## src/rtl/sync_fifo_rd_stream.sv

```systemverilog
// Read-side adapter for a FIFO with registered read data: issues fifo_ren on
// credit and re-times the returned data into a 2-entry buffer feeding a valid/ready stream.
module sync_fifo_rd_stream #(
  parameter type T = logic
) (
  input  logic       clk,
  input  logic       rst,
  output logic       fifo_ren,
  input  T           fifo_data,
  input  logic       fifo_empty,
  output logic       m_valid,
  output T           m_data,
  input  logic       m_ready,
  output logic [1:0] level
);

  // Stream handshake: a beat transfers on a rising clk edge where m_valid & m_ready
  // are both high; once m_valid rises, m_valid and m_data hold until that transfer.

  T           buf_mem [2];
  logic       wr_ptr;
  logic       rd_ptr;
  logic [1:0] cnt;
  logic       inflight;
  logic       pop;
  logic [1:0] occ_after_pop;

  assign pop = m_valid & m_ready;

  // A read may issue only if buffered + in-flight entries, after this cycle's pop,
  // leave a free slot; counting the pop is what sustains one beat per cycle.
  assign occ_after_pop = cnt + {1'b0, inflight} - {1'b0, pop};
  assign fifo_ren      = !rst && !fifo_empty && (occ_after_pop < 2'd2);

  always_ff @(posedge clk) begin
    if (rst) begin
      cnt      <= 2'd0;
      inflight <= 1'b0;
      wr_ptr   <= 1'b0;
      rd_ptr   <= 1'b0;
    end else begin
      cnt      <= occ_after_pop;
      inflight <= fifo_ren;
      if (inflight) wr_ptr <= !wr_ptr;
      if (pop)      rd_ptr <= !rd_ptr;
    end
  end

  // Data that was read the previous cycle always lands; the credit rule guarantees the slot.
  always_ff @(posedge clk) begin
    if (!rst && inflight) buf_mem[wr_ptr] <= fifo_data;
  end

  assign m_valid = (cnt != 2'd0);
  assign m_data  = buf_mem[rd_ptr];
  assign level   = cnt + {1'b0, inflight};

endmodule

```

## config.mk

```make
export PLATFORM = ihp-sg13g2
export DESIGN_NAME = sync_fifo_rd_stream
export DESIGN_NICKNAME = d
export VERILOG_FILES = /design/src/rtl/sync_fifo_rd_stream.sv
export SDC_FILE = /design/constraint.sdc
export NUM_CORES = 1
export LEC_CHECK = 0
export ABC_CLOCK_PERIOD_IN_PS = 1050
export BUFFER_PORTS_ARGS = -buffer_cell sg13g2_buf_2
export CAP_MARGIN = 20
export CORE_AREA = 25 25 88 91
export CTS_CLUSTER_SIZE = 6
export DETAILED_ROUTE_END_ITERATION = 6
export DIE_AREA = 0 0 113 116
export SYNTH_ARGS = -nofsm -noshare
export SYNTH_HDL_FRONTEND = slang
export SYNTH_SLANG_ARGS = --single-unit
```

## constraint.sdc

```tcl
create_clock -name clk -period 1.05 [get_ports clk]
set_input_delay 0 -clock clk [delete_from_list [all_inputs] [get_ports clk]]
set_output_delay 0 -clock clk [all_outputs]
set_load 0.02 [all_outputs]
```

==> flow_summary.json, run 1 <==
{
  "first_iter_violations": 10,
  "num_rows": 17,
  "num-fill-cells": 291,
  "holdCritStartpoint": "rst",
  "report.final.hold_viol_count": 0,
  "crit_path_start_kind": "flip-flop",
  "worst-setup-path-type": "reg -> out",
  "clock_tree.htree_level_count": 1,
  "die_w_um": 113,
  "groute.usage.overall": 0.0142,
  "final_cell_count_no_fill": 59,
  "finalInstanceArea_um2": 898,
  "clk_path_buf_depth": 2,
  "post-place-ws_ns": 0.242,
  "gr-total-overflow": 0,
  "cts_buffers": 3,
  "synthesis.area_um2": 738,
  "ratio_of_cells_with_drive_above_1_in_the_final_layout": 0.271,
  "die_height_um": 116,
  "grt_pass1_vias": 290,
  "arrival_ns": 0.95,
  "num_ports": 10,
  "ff_to_ff_setup_slack_ns": 0.24,
  "wire_length_of_the_first_global_routing_pass_um": 1880,
  "critical_path.reg2reg.startpoint": "inflight$_SDFF_PP0_",
  "starting_density": 0.184,
  "antenna_found_initial": 0,
  "globalplace.congestion": 0.483,
  "postPlaceCellArea_um2": 871,
  "cts_root_buf": "sg13g2_buf_2",
  "post-dp-hpwl_um": 971,
  "clkTransAtPathRegs_ns": 0.05,
  "fp.dieArea_um2": 13100,
  "routed-via-count": 295,
  "crit_required_ns": 1.05,
  "terminus_of_the_critical_flop_to_flop_path": "buf_mem[0]$_DFFE_PP_",
  "cts-resized-gates": 0,
  "seq_area_um2": 392,
  "layout_worst_path_cycle_share": 0.901,
  "fanout_violations": 0,
  "layout-area-overhead-vs-synth_pct": 21.6,
  "syn-mean-instance-area_um2": 18.5,
  "worstRegToRegCells": 3,
  "post_cts.repair.setup_buffers": 0,
  "grt_max_degree": 8,
  "drt-vias-per-instance": 5.00,
  "tapcell.inserted": 0,
  "detail_route.wirelength_um": 1190,
  "worst_relative_slew_slack": 0.933,
  "cts_tree": "built",
  "synth_warnings": 1,
  "post_cts_hold_buffer_count": 0,
  "hold_path.class": "in -> reg",
  "placed_cells": 56,
  "clock_sinks": 8,
  "placeableCoreArea_um2": 4010,
  "timing_max_transition_violations_final": 0,
  "yosysSeqAreaShare": 0.531,
  "synth-seq-cells": 8,
  "worst_setup_path_end_kind": "output pin",
  "clock_latency_ns": 0.15,
  "setup_violations": 0,
  "leakagePower_nw": 196,
  "num_antenna_cells": 0,
  "route.antenna.remaining_nets": 0,
  "vdd_ir_drop_max_v": 0.00143,
  "route.detailed.drc": 0,
  "setup_ws_ns": 0.104,
  "wl_per_cell_um": 20.2,
  "drt_pass1_iterations": 2,
  "tightest_slew_ns": 0.169,
  "critical_path_peak_fanout": 6,
  "totalNegativeSetupSlack_ns": 0,
  "ratio_of_total_power_to_cell_area_nw_per_um2": 743,
  "nets": 66,
  "finalCriticalPeriod_ns": 0.946,
  "drv_cap": 0,
  "area_occupied_by_multi_input_gates_um2": 323,
  "status": "finished clean",
  "timing_limited_maximum_frequency_mhz": 1060,
  "share_of_the_core_filled_with_cells": 0.224,
  "fin_worst_hold_slack_ns": 0.0197,
  "min_delay_path_depth": 2,
  "final.setup_skew_ns": 0.00239,
  "portBuffers": 9,
  "syn_inst": 40,
  "rsz0062_at_grt": "false",
  "p_total_uw": 667,
  "ys_types": 16
}
-- logic make-up after synthesis --
logic type / count (synthesis) / share of synthesized area
multiplexers: 5 / 0.125
XOR/XNOR: 4 / 0.0786
flip-flops: 8 / 0.531
AO/OA/AOI/OAI: 5 / 0.0614
other: 1 / 0.00983
buffers and inverters: 3 / 0.0221
AND/OR/NAND/NOR: 14 / 0.172
-- worst max-delay path by stage --
stage / start / end / cells past startpoint
3_3_place_gp: inflight$_SDFF_PP0_ / buf_mem[0]$_DFFE_PP_ / 3
4_1_cts: cnt[0]$_SDFF_PP0_ / fifo_ren / 4
3_5_place_dp: inflight$_SDFF_PP0_ / buf_mem[0]$_DFFE_PP_ / 3
5_1_grt: cnt[0]$_SDFF_PP0_ / fifo_ren / 4
6_report: cnt[0]$_SDFF_PP0_ / fifo_ren / 4
2_1_floorplan: inflight$_SDFF_PP0_ / buf_mem[0]$_DFFE_PP_ / 3
-- final cells by class --
class / instances / area share
inverters: 3 / 0.0182
multi-input cells: 28 / 0.360
clock buffers: 3 / 0.0303
repair buffers: 9 / 0.0909
flip-flops and latches: 8 / 0.436
tie cells: 8 / 0.0646
-- where the power goes --
group	switching, mW	internal (mW)	total (mW)
combinational	0.0379	0.0438	0.0817
sequential	0.0136	0.451	0.465
clock	0.0646	0.0565	0.121
total	0.116	0.551	0.667
-- cell usage after synthesis --
cell type        n  area [µm²]
sg13g2_mux2_2    1        20.0
sg13g2_tiehi     1        7.26
sg13g2_dfrbpq_1  8         392
sg13g2_nor2b_1   2        18.1
sg13g2_and3_1    1        12.7
sg13g2_xor2_1    2        29.0
sg13g2_mux2_1    4        72.6
sg13g2_or2_1     1        9.07
sg13g2_nor2_1    4        29.0
sg13g2_or2_2     1        10.9
sg13g2_o21ai_1   2        18.1
sg13g2_nand2_1   3        21.8
sg13g2_nor2b_2   2        25.4
sg13g2_xnor2_1   2        29.0
sg13g2_inv_1     3        16.3
sg13g2_a21oi_1   3        27.2
-- layer usage --
layer / GRT usage / vias up / wire length, µm
Metal2: 0.0299 / 130 / 598
Metal4: 0 / 0 / 0
Metal3: 0.0272 / 0 / 590
Metal1: - / 165 / -
Metal5: 0 / - / 0
-- placed cells by master (no fill, tap or decap) --
cell / instances
sg13g2_o21ai_1: 2
sg13g2_inv_1: 3
sg13g2_nand2_1: 3
sg13g2_nor2b_1: 2
sg13g2_or2_2: 1
sg13g2_nor2b_2: 2
sg13g2_a21oi_1: 3
sg13g2_buf_2: 12
sg13g2_or2_1: 1
sg13g2_xnor2_1: 2
sg13g2_mux2_2: 1
sg13g2_and3_1: 1
sg13g2_tiehi: 8
sg13g2_xor2_1: 2
sg13g2_dfrbpq_1: 8
sg13g2_mux2_1: 4
sg13g2_nor2_1: 4
-- worst max-delay path, stage by stage (launching register included) --
cell and delay [ns]:
sg13g2_dfrbpq_1 0.25, sg13g2_nor2b_2 0.15, sg13g2_mux2_2 0.20, sg13g2_a21oi_1 0.08, sg13g2_buf_2 0.11
Note: power is estimated with default switching activity, not from simulation.
==> run 2: changes to the inputs <==
--- a/config.mk
+++ b/config.mk
@@ -12,6 +12,7 @@
 export CTS_CLUSTER_SIZE = 6
 export DETAILED_ROUTE_END_ITERATION = 6
 export DIE_AREA = 0 0 113 116
+export PLACE_DENSITY_LB_ADDON = 0.25
 export SYNTH_ARGS = -nofsm -noshare
 export SYNTH_HDL_FRONTEND = slang
 export SYNTH_SLANG_ARGS = --single-unit
==> run 2 against run 1 <==
Die area stayed put. Core utilization stayed put. Global-route usage is 0.16 points lower. Total power is 0.65% lower. Critical endpoint unchanged.
==> flow_summary.json, run 2 (synthesis gave the netlist of run 1 again) <==
{
  "status": "finished clean",
  "timing_max_transition_violations_final": 0,
  "cts-resized-gates": 0,
  "critical_path_peak_fanout": 6,
  "nets": 66,
  "num-fill-cells": 292,
  "rsz0062_at_grt": "false",
  "post-place-ws_ns": 0.254,
  "crit_path_start_kind": "flip-flop",
  "fanout_violations": 0,
  "die_w_um": 113,
  "placeableCoreArea_um2": 4010,
  "layout-area-overhead-vs-synth_pct": 21.6,
  "most_common_cell_after_layout_fill_and_taps_aside": "sg13g2_buf_2",
  "num_rows": 17,
  "groute.usage.overall": 0.0127,
  "vdd_ir_drop_max_v": 0.00373,
  "route.detailed.drc": 0,
  "portBuffers": 9,
  "clkTransAtPathRegs_ns": 0.05,
  "cts_buffers": 3,
  "seq_area_um2": 392,
  "cts_tree": "built",
  "tightest_slew_ns": 0.156,
  "starting_density": 0.184,
  "post_cts.repair.setup_buffers": 0,
  "area_occupied_by_multi_input_gates_um2": 323,
  "grt_max_degree": 8,
  "clk_path_buf_depth": 2,
  "worstRegToRegCells": 3,
  "min_delay_path_depth": 2,
  "routed-via-count": 264,
  "drt-vias-per-instance": 4.47,
  "die_height_um": 116,
  "final.setup_skew_ns": 0.00305,
  "cts_root_buf": "sg13g2_buf_2",
  "route.antenna.remaining_nets": 0,
  "first_iter_violations": 7,
  "clock_tree.htree_level_count": 1,
  "worst-setup-path-type": "reg -> out",
  "wl_per_cell_um": 18.9,
  "timing_limited_maximum_frequency_mhz": 1070,
  "ratio_of_total_power_to_cell_area_nw_per_um2": 738,
  "layout_worst_path_cycle_share": 0.893,
  "ff_to_ff_setup_slack_ns": 0.25,
  "wire_length_of_the_first_global_routing_pass_um": 1660,
  "worst_relative_slew_slack": 0.938,
  "fin_worst_hold_slack_ns": 0.0223,
  "post_cts_hold_buffer_count": 0,
  "ratio_of_cells_with_drive_above_1_in_the_final_layout": 0.271,
  "antenna_found_initial": 0,
  "fp.dieArea_um2": 13100,
  "setup_ws_ns": 0.113,
  "hold_path.class": "in -> reg",
  "post-dp-hpwl_um": 939,
  "leakagePower_nw": 196,
  "report.final.hold_viol_count": 0,
  "num_antenna_cells": 0,
  "setup_violations": 0,
  "totalNegativeSetupSlack_ns": 0,
  "worst_setup_path_end_kind": "output pin",
  "clock_sinks": 8,
  "gr-total-overflow": 0,
  "finalCriticalPeriod_ns": 0.937,
  "grt_pass1_vias": 277,
  "final_cell_mix": "sg13g2_buf_2, sg13g2_dfrbpq_1, sg13g2_tiehi, sg13g2_mux2_1, sg13g2_nor2_1",
  "clock_latency_ns": 0.15,
  "drt_pass1_iterations": 2,
  "arrival_ns": 0.94,
  "num_ports": 10,
  "drv_cap": 0,
  "crit_required_ns": 1.05,
  "share_of_the_core_filled_with_cells": 0.224,
  "tapcell.inserted": 0,
  "detail_route.wirelength_um": 1120,
  "globalplace.congestion": 0.484
}
==> run 2: cell counts in the layout (fill, tap and decap cells not counted) <==
No cell type changed its count.
==> run 2: layout make-up <==
type,count,area share
Clock buffer,3,0.0303
Inverter,3,0.0182
Multi-Input combinational cell,28,0.360
Sequential cell,8,0.436
Tie cell,8,0.0646
Timing Repair Buffer,9,0.0909
==> run 2: power by group <==
part / switching [mW] / internal (mW)
logic: 0.0360 / 0.0437
registers: 0.0137 / 0.451
clock network: 0.0620 / 0.0564
==> run 2: worst max-delay path: stages, from the launching register on <==
cell and delay (ns):
sg13g2_dfrbpq_1 0.24, sg13g2_nor2b_2 0.15, sg13g2_mux2_2 0.20, sg13g2_a21oi_1 0.08, sg13g2_buf_2 0.11
==> run 2: path summary, 6_finish.rpt <==
path | start | end
min | rst | wr_ptr$_SDFFE_PP0P_
max reg2reg | inflight$_SDFF_PP0_ | buf_mem[0]$_DFFE_PP_
min reg2reg | buf_mem[1]$_DFFE_PP_ | buf_mem[1]$_DFFE_PP_
max | cnt[0]$_SDFF_PP0_ | fifo_ren
==> run 2: metal layers <==
layer | GRT usage | up-vias | routed length, µm
Metal5 | 0 | - | 0
Metal1 | - | 165 | -
Metal2 | 0.0257 | 99 | 590
Metal3 | 0.0249 | 0 | 527
Metal4 | 0 | 0 | 0
==> run 2: through the flow <==
| step | cells | area [µm²] | total power [mW] |
|---|---|---|---|
| after floorplan | 47 | 789 | 0.522 |
| after global placement | 56 | 871 | 0.552 |
| after detailed placement | 56 | 871 | 0.553 |
| after CTS | 59 | 898 | 0.673 |
| after global routing | 59 | 898 | 0.693 |
| final | 59 | 898 | 0.663 |
==> run 3: changes to the inputs <==
==> constraint.sdc (replaced) <==
create_clock -name clk -period 1.05 [get_ports clk]
set_input_delay 0.21 -clock clk [delete_from_list [all_inputs] [get_ports clk]]
set_output_delay 0.21 -clock clk [all_outputs]
set_load 0.02 [all_outputs]
==> run 3 against run 2 <==
Non-clock buffer count up 5. First-iteration DRC count down 43%. Clock power about the same. Sequential power about the same. Clock-buffer cell count unchanged. Setup slack worse by 0.092 ns. Register-to-register slack worse by 0.03 ns. Total power up 1.5%. Routed wire length up 5.4%. Core utilization up 1.4 points. Clock skew down 0.0017 ns. Via count up 11%.
==> flow_summary.json, run 3 (synthesis gave the netlist of run 1 again) <==
{
  "status": "finished clean",
  "setup_ws_ns": 0.0205,
  "globalplace.congestion": 0.482,
  "ratio_of_cells_with_drive_above_1_in_the_final_layout": 0.359,
  "detail_route.wirelength_um": 1180,
  "nets": 71,
  "placeableCoreArea_um2": 4010,
  "worst_setup_path_end_kind": "output pin",
  "route.detailed.drc": 0,
  "most_common_cell_after_layout_fill_and_taps_aside": "sg13g2_buf_2",
  "final_cell_mix": "sg13g2_buf_2, sg13g2_tiehi, sg13g2_dfrbpq_1, sg13g2_mux2_1, sg13g2_nor2_1",
  "wirelength_metal2_um": 615,
  "crit_required_ns": 0.84,
  "cts_buffers": 3,
  "cts_root_buf": "sg13g2_buf_2",
  "die_height_um": 116,
  "arrival_ns": 0.82,
  "grt_pass1_vias": 309,
  "timing_max_transition_violations_final": 0,
  "clock_tree.htree_level_count": 1,
  "critical_path.slowest_cell": "sg13g2_dfrbpq_2",
  "worst_path_largest_cell_delay_ns": 0.19,
  "gr-total-overflow": 0,
  "antenna_found_initial": 0,
  "clock_latency_ns": 0.15,
  "final.setup_skew_ns": 0.00134,
  "num_ports": 10,
  "terminus_of_the_critical_flop_to_flop_path": "cnt[1]$_SDFF_PP0_",
  "clkTransAtPathRegs_ns": 0.05,
  "starting_density": 0.184,
  "crit_path_start_kind": "flip-flop",
  "postPlaceCellArea_um2": 878,
  "clk_path_buf_depth": 2,
  "leakagePower_nw": 192,
  "drt-vias-per-instance": 4.58,
  "die_w_um": 113,
  "tapcell.inserted": 0,
  "fp.dieArea_um2": 13100,
  "hold_path.class": "in -> reg",
  "routed-via-count": 293,
  "layout_worst_path_cycle_share": 0.980,
  "num_rows": 17,
  "grt_max_degree": 8,
  "num_antenna_cells": 0,
  "critical_path.startpoint": "cnt[0]$_SDFF_PP0_",
  "first_iter_violations": 4,
  "groute.usage.overall": 0.0142,
  "worst_relative_slew_slack": 0.942,
  "post_cts_hold_buffer_count": 0,
  "critical_path.reg2reg.startpoint": "cnt[0]$_SDFF_PP0_",
  "cts_tree": "built",
  "critical_path_peak_fanout": 2,
  "portBuffers": 9,
  "totalNegativeSetupSlack_ns": 0,
  "crit_end": "fifo_ren",
  "setup_violations": 0,
  "drv_cap": 0,
  "wl_per_cell_um": 18.4,
  "clock_sinks": 8,
  "finalCriticalPeriod_ns": 1.03,
  "drt_pass1_iterations": 4,
  "worstPathCellList": "nor2b_2, mux2_2, a21oi_2, buf_2",
  "finalInstanceArea_um2": 953,
  "ff_to_ff_setup_slack_ns": 0.22,
  "route.antenna.remaining_nets": 0,
  "rsz0062_at_grt": "true",
  "timing_limited_maximum_frequency_mhz": 971,
  "fanout_violations": 0,
  "report.final.hold_viol_count": 0,
  "wire_length_of_the_first_global_routing_pass_um": 1840,
  "amount_of_wire_on_metal4_after_detailed_routing_um": 0,
  "worstRegToRegCells": 5,
  "post-place-ws_ns": 0.112,
  "metal3_length_um": 561,
  "p_total_uw": 673,
  "layout-area-overhead-vs-synth_pct": 29.0,
  "worst-setup-path-type": "reg -> out",
  "ratio_of_total_power_to_cell_area_nw_per_um2": 707,
  "vdd_ir_drop_max_v": 0.00316,
  "tightest_slew_ns": 0.146
}
==> run 3: cell count changes in the layout (fill, tap and decap cells not counted) <==
cell / change
sg13g2_buf_1: +3
sg13g2_a21oi_2: +1
sg13g2_a21oi_1: -1
sg13g2_dfrbpq_1: -3
sg13g2_buf_2: +2
sg13g2_nor2b_1: -1
sg13g2_nor2b_2: +1
sg13g2_dfrbpq_2: +3
==> run 3: area by class of cell <==
class                      instances  area, µm²
inverter                           3       16.3
clock buffer                       3       27.2
sequential                         8        397
timing repair buffer              14        122
tie                                8       58.1
fill                             293       3060
multi-input combinational         28        332
==> run 3: worst min-delay path by stage <==
stage / from / end / slack, ns / depth (start not counted)
after detailed placement: buf_mem[1]$_DFFE_PP_ / buf_mem[1]$_DFFE_PP_ / 0.31 / 1
after global placement: buf_mem[1]$_DFFE_PP_ / buf_mem[1]$_DFFE_PP_ / 0.31 / 1
after CTS: rst / wr_ptr$_SDFFE_PP0P_ / 0.22 / 2
after floorplan: rst / flip-flop / 0.27 / 1
after global routing: rst / flip-flop / 0.22 / 2
final: rst / wr_ptr$_SDFFE_PP0P_ / 0.23 / 2
==> run 3: report_power, final <==
| part | internal (mW) | total (mW) | switching, mW |
|---|---|---|---|
| combinational | 0.0483 | 0.0882 | 0.0399 |
| sequential | 0.453 | 0.465 | 0.0125 |
| clock | 0.0564 | 0.120 | 0.0631 |
| total | 0.557 | 0.673 | 0.115 |
==> run 3: metrics by stage <==
stage	util	hold WS, ns	instances
2_1_floorplan	-	0.266	47
3_3_place_gp	0.219	0.313	57
3_5_place_dp	0.219	0.314	57
4_1_cts	0.232	0.222	63
5_1_grt	0.238	0.223	64
6_report	0.238	0.231	64
==> run 3: per-layer routing <==
metal | GRT usage | vias to the layer above | share of wire
Metal5 | 0 | - | 0
Metal4 | 0 | 0 | 0
Metal3 | 0.0272 | 0 | 0.48
Metal2 | 0.0299 | 118 | 0.52
Metal1 | - | 175 | -
==> run 3: timing repair <==
action	CTS	global route
endpoints found under the setup margin	1	2
cloned	0	0
pin swaps	1	0
setup buffers	3	1
gates resized for setup	1	6
==> run 3: critical path, delay by kind of cell, from the launching register on <==
kind / cells / cell delay, ns
AO/OA/AOI/OAI: 1 / 0.07
buffers and inverters: 1 / 0.10
flip-flops: 1 / 0.19
multiplexers: 1 / 0.19
AND/OR/NAND/NOR: 1 / 0.11
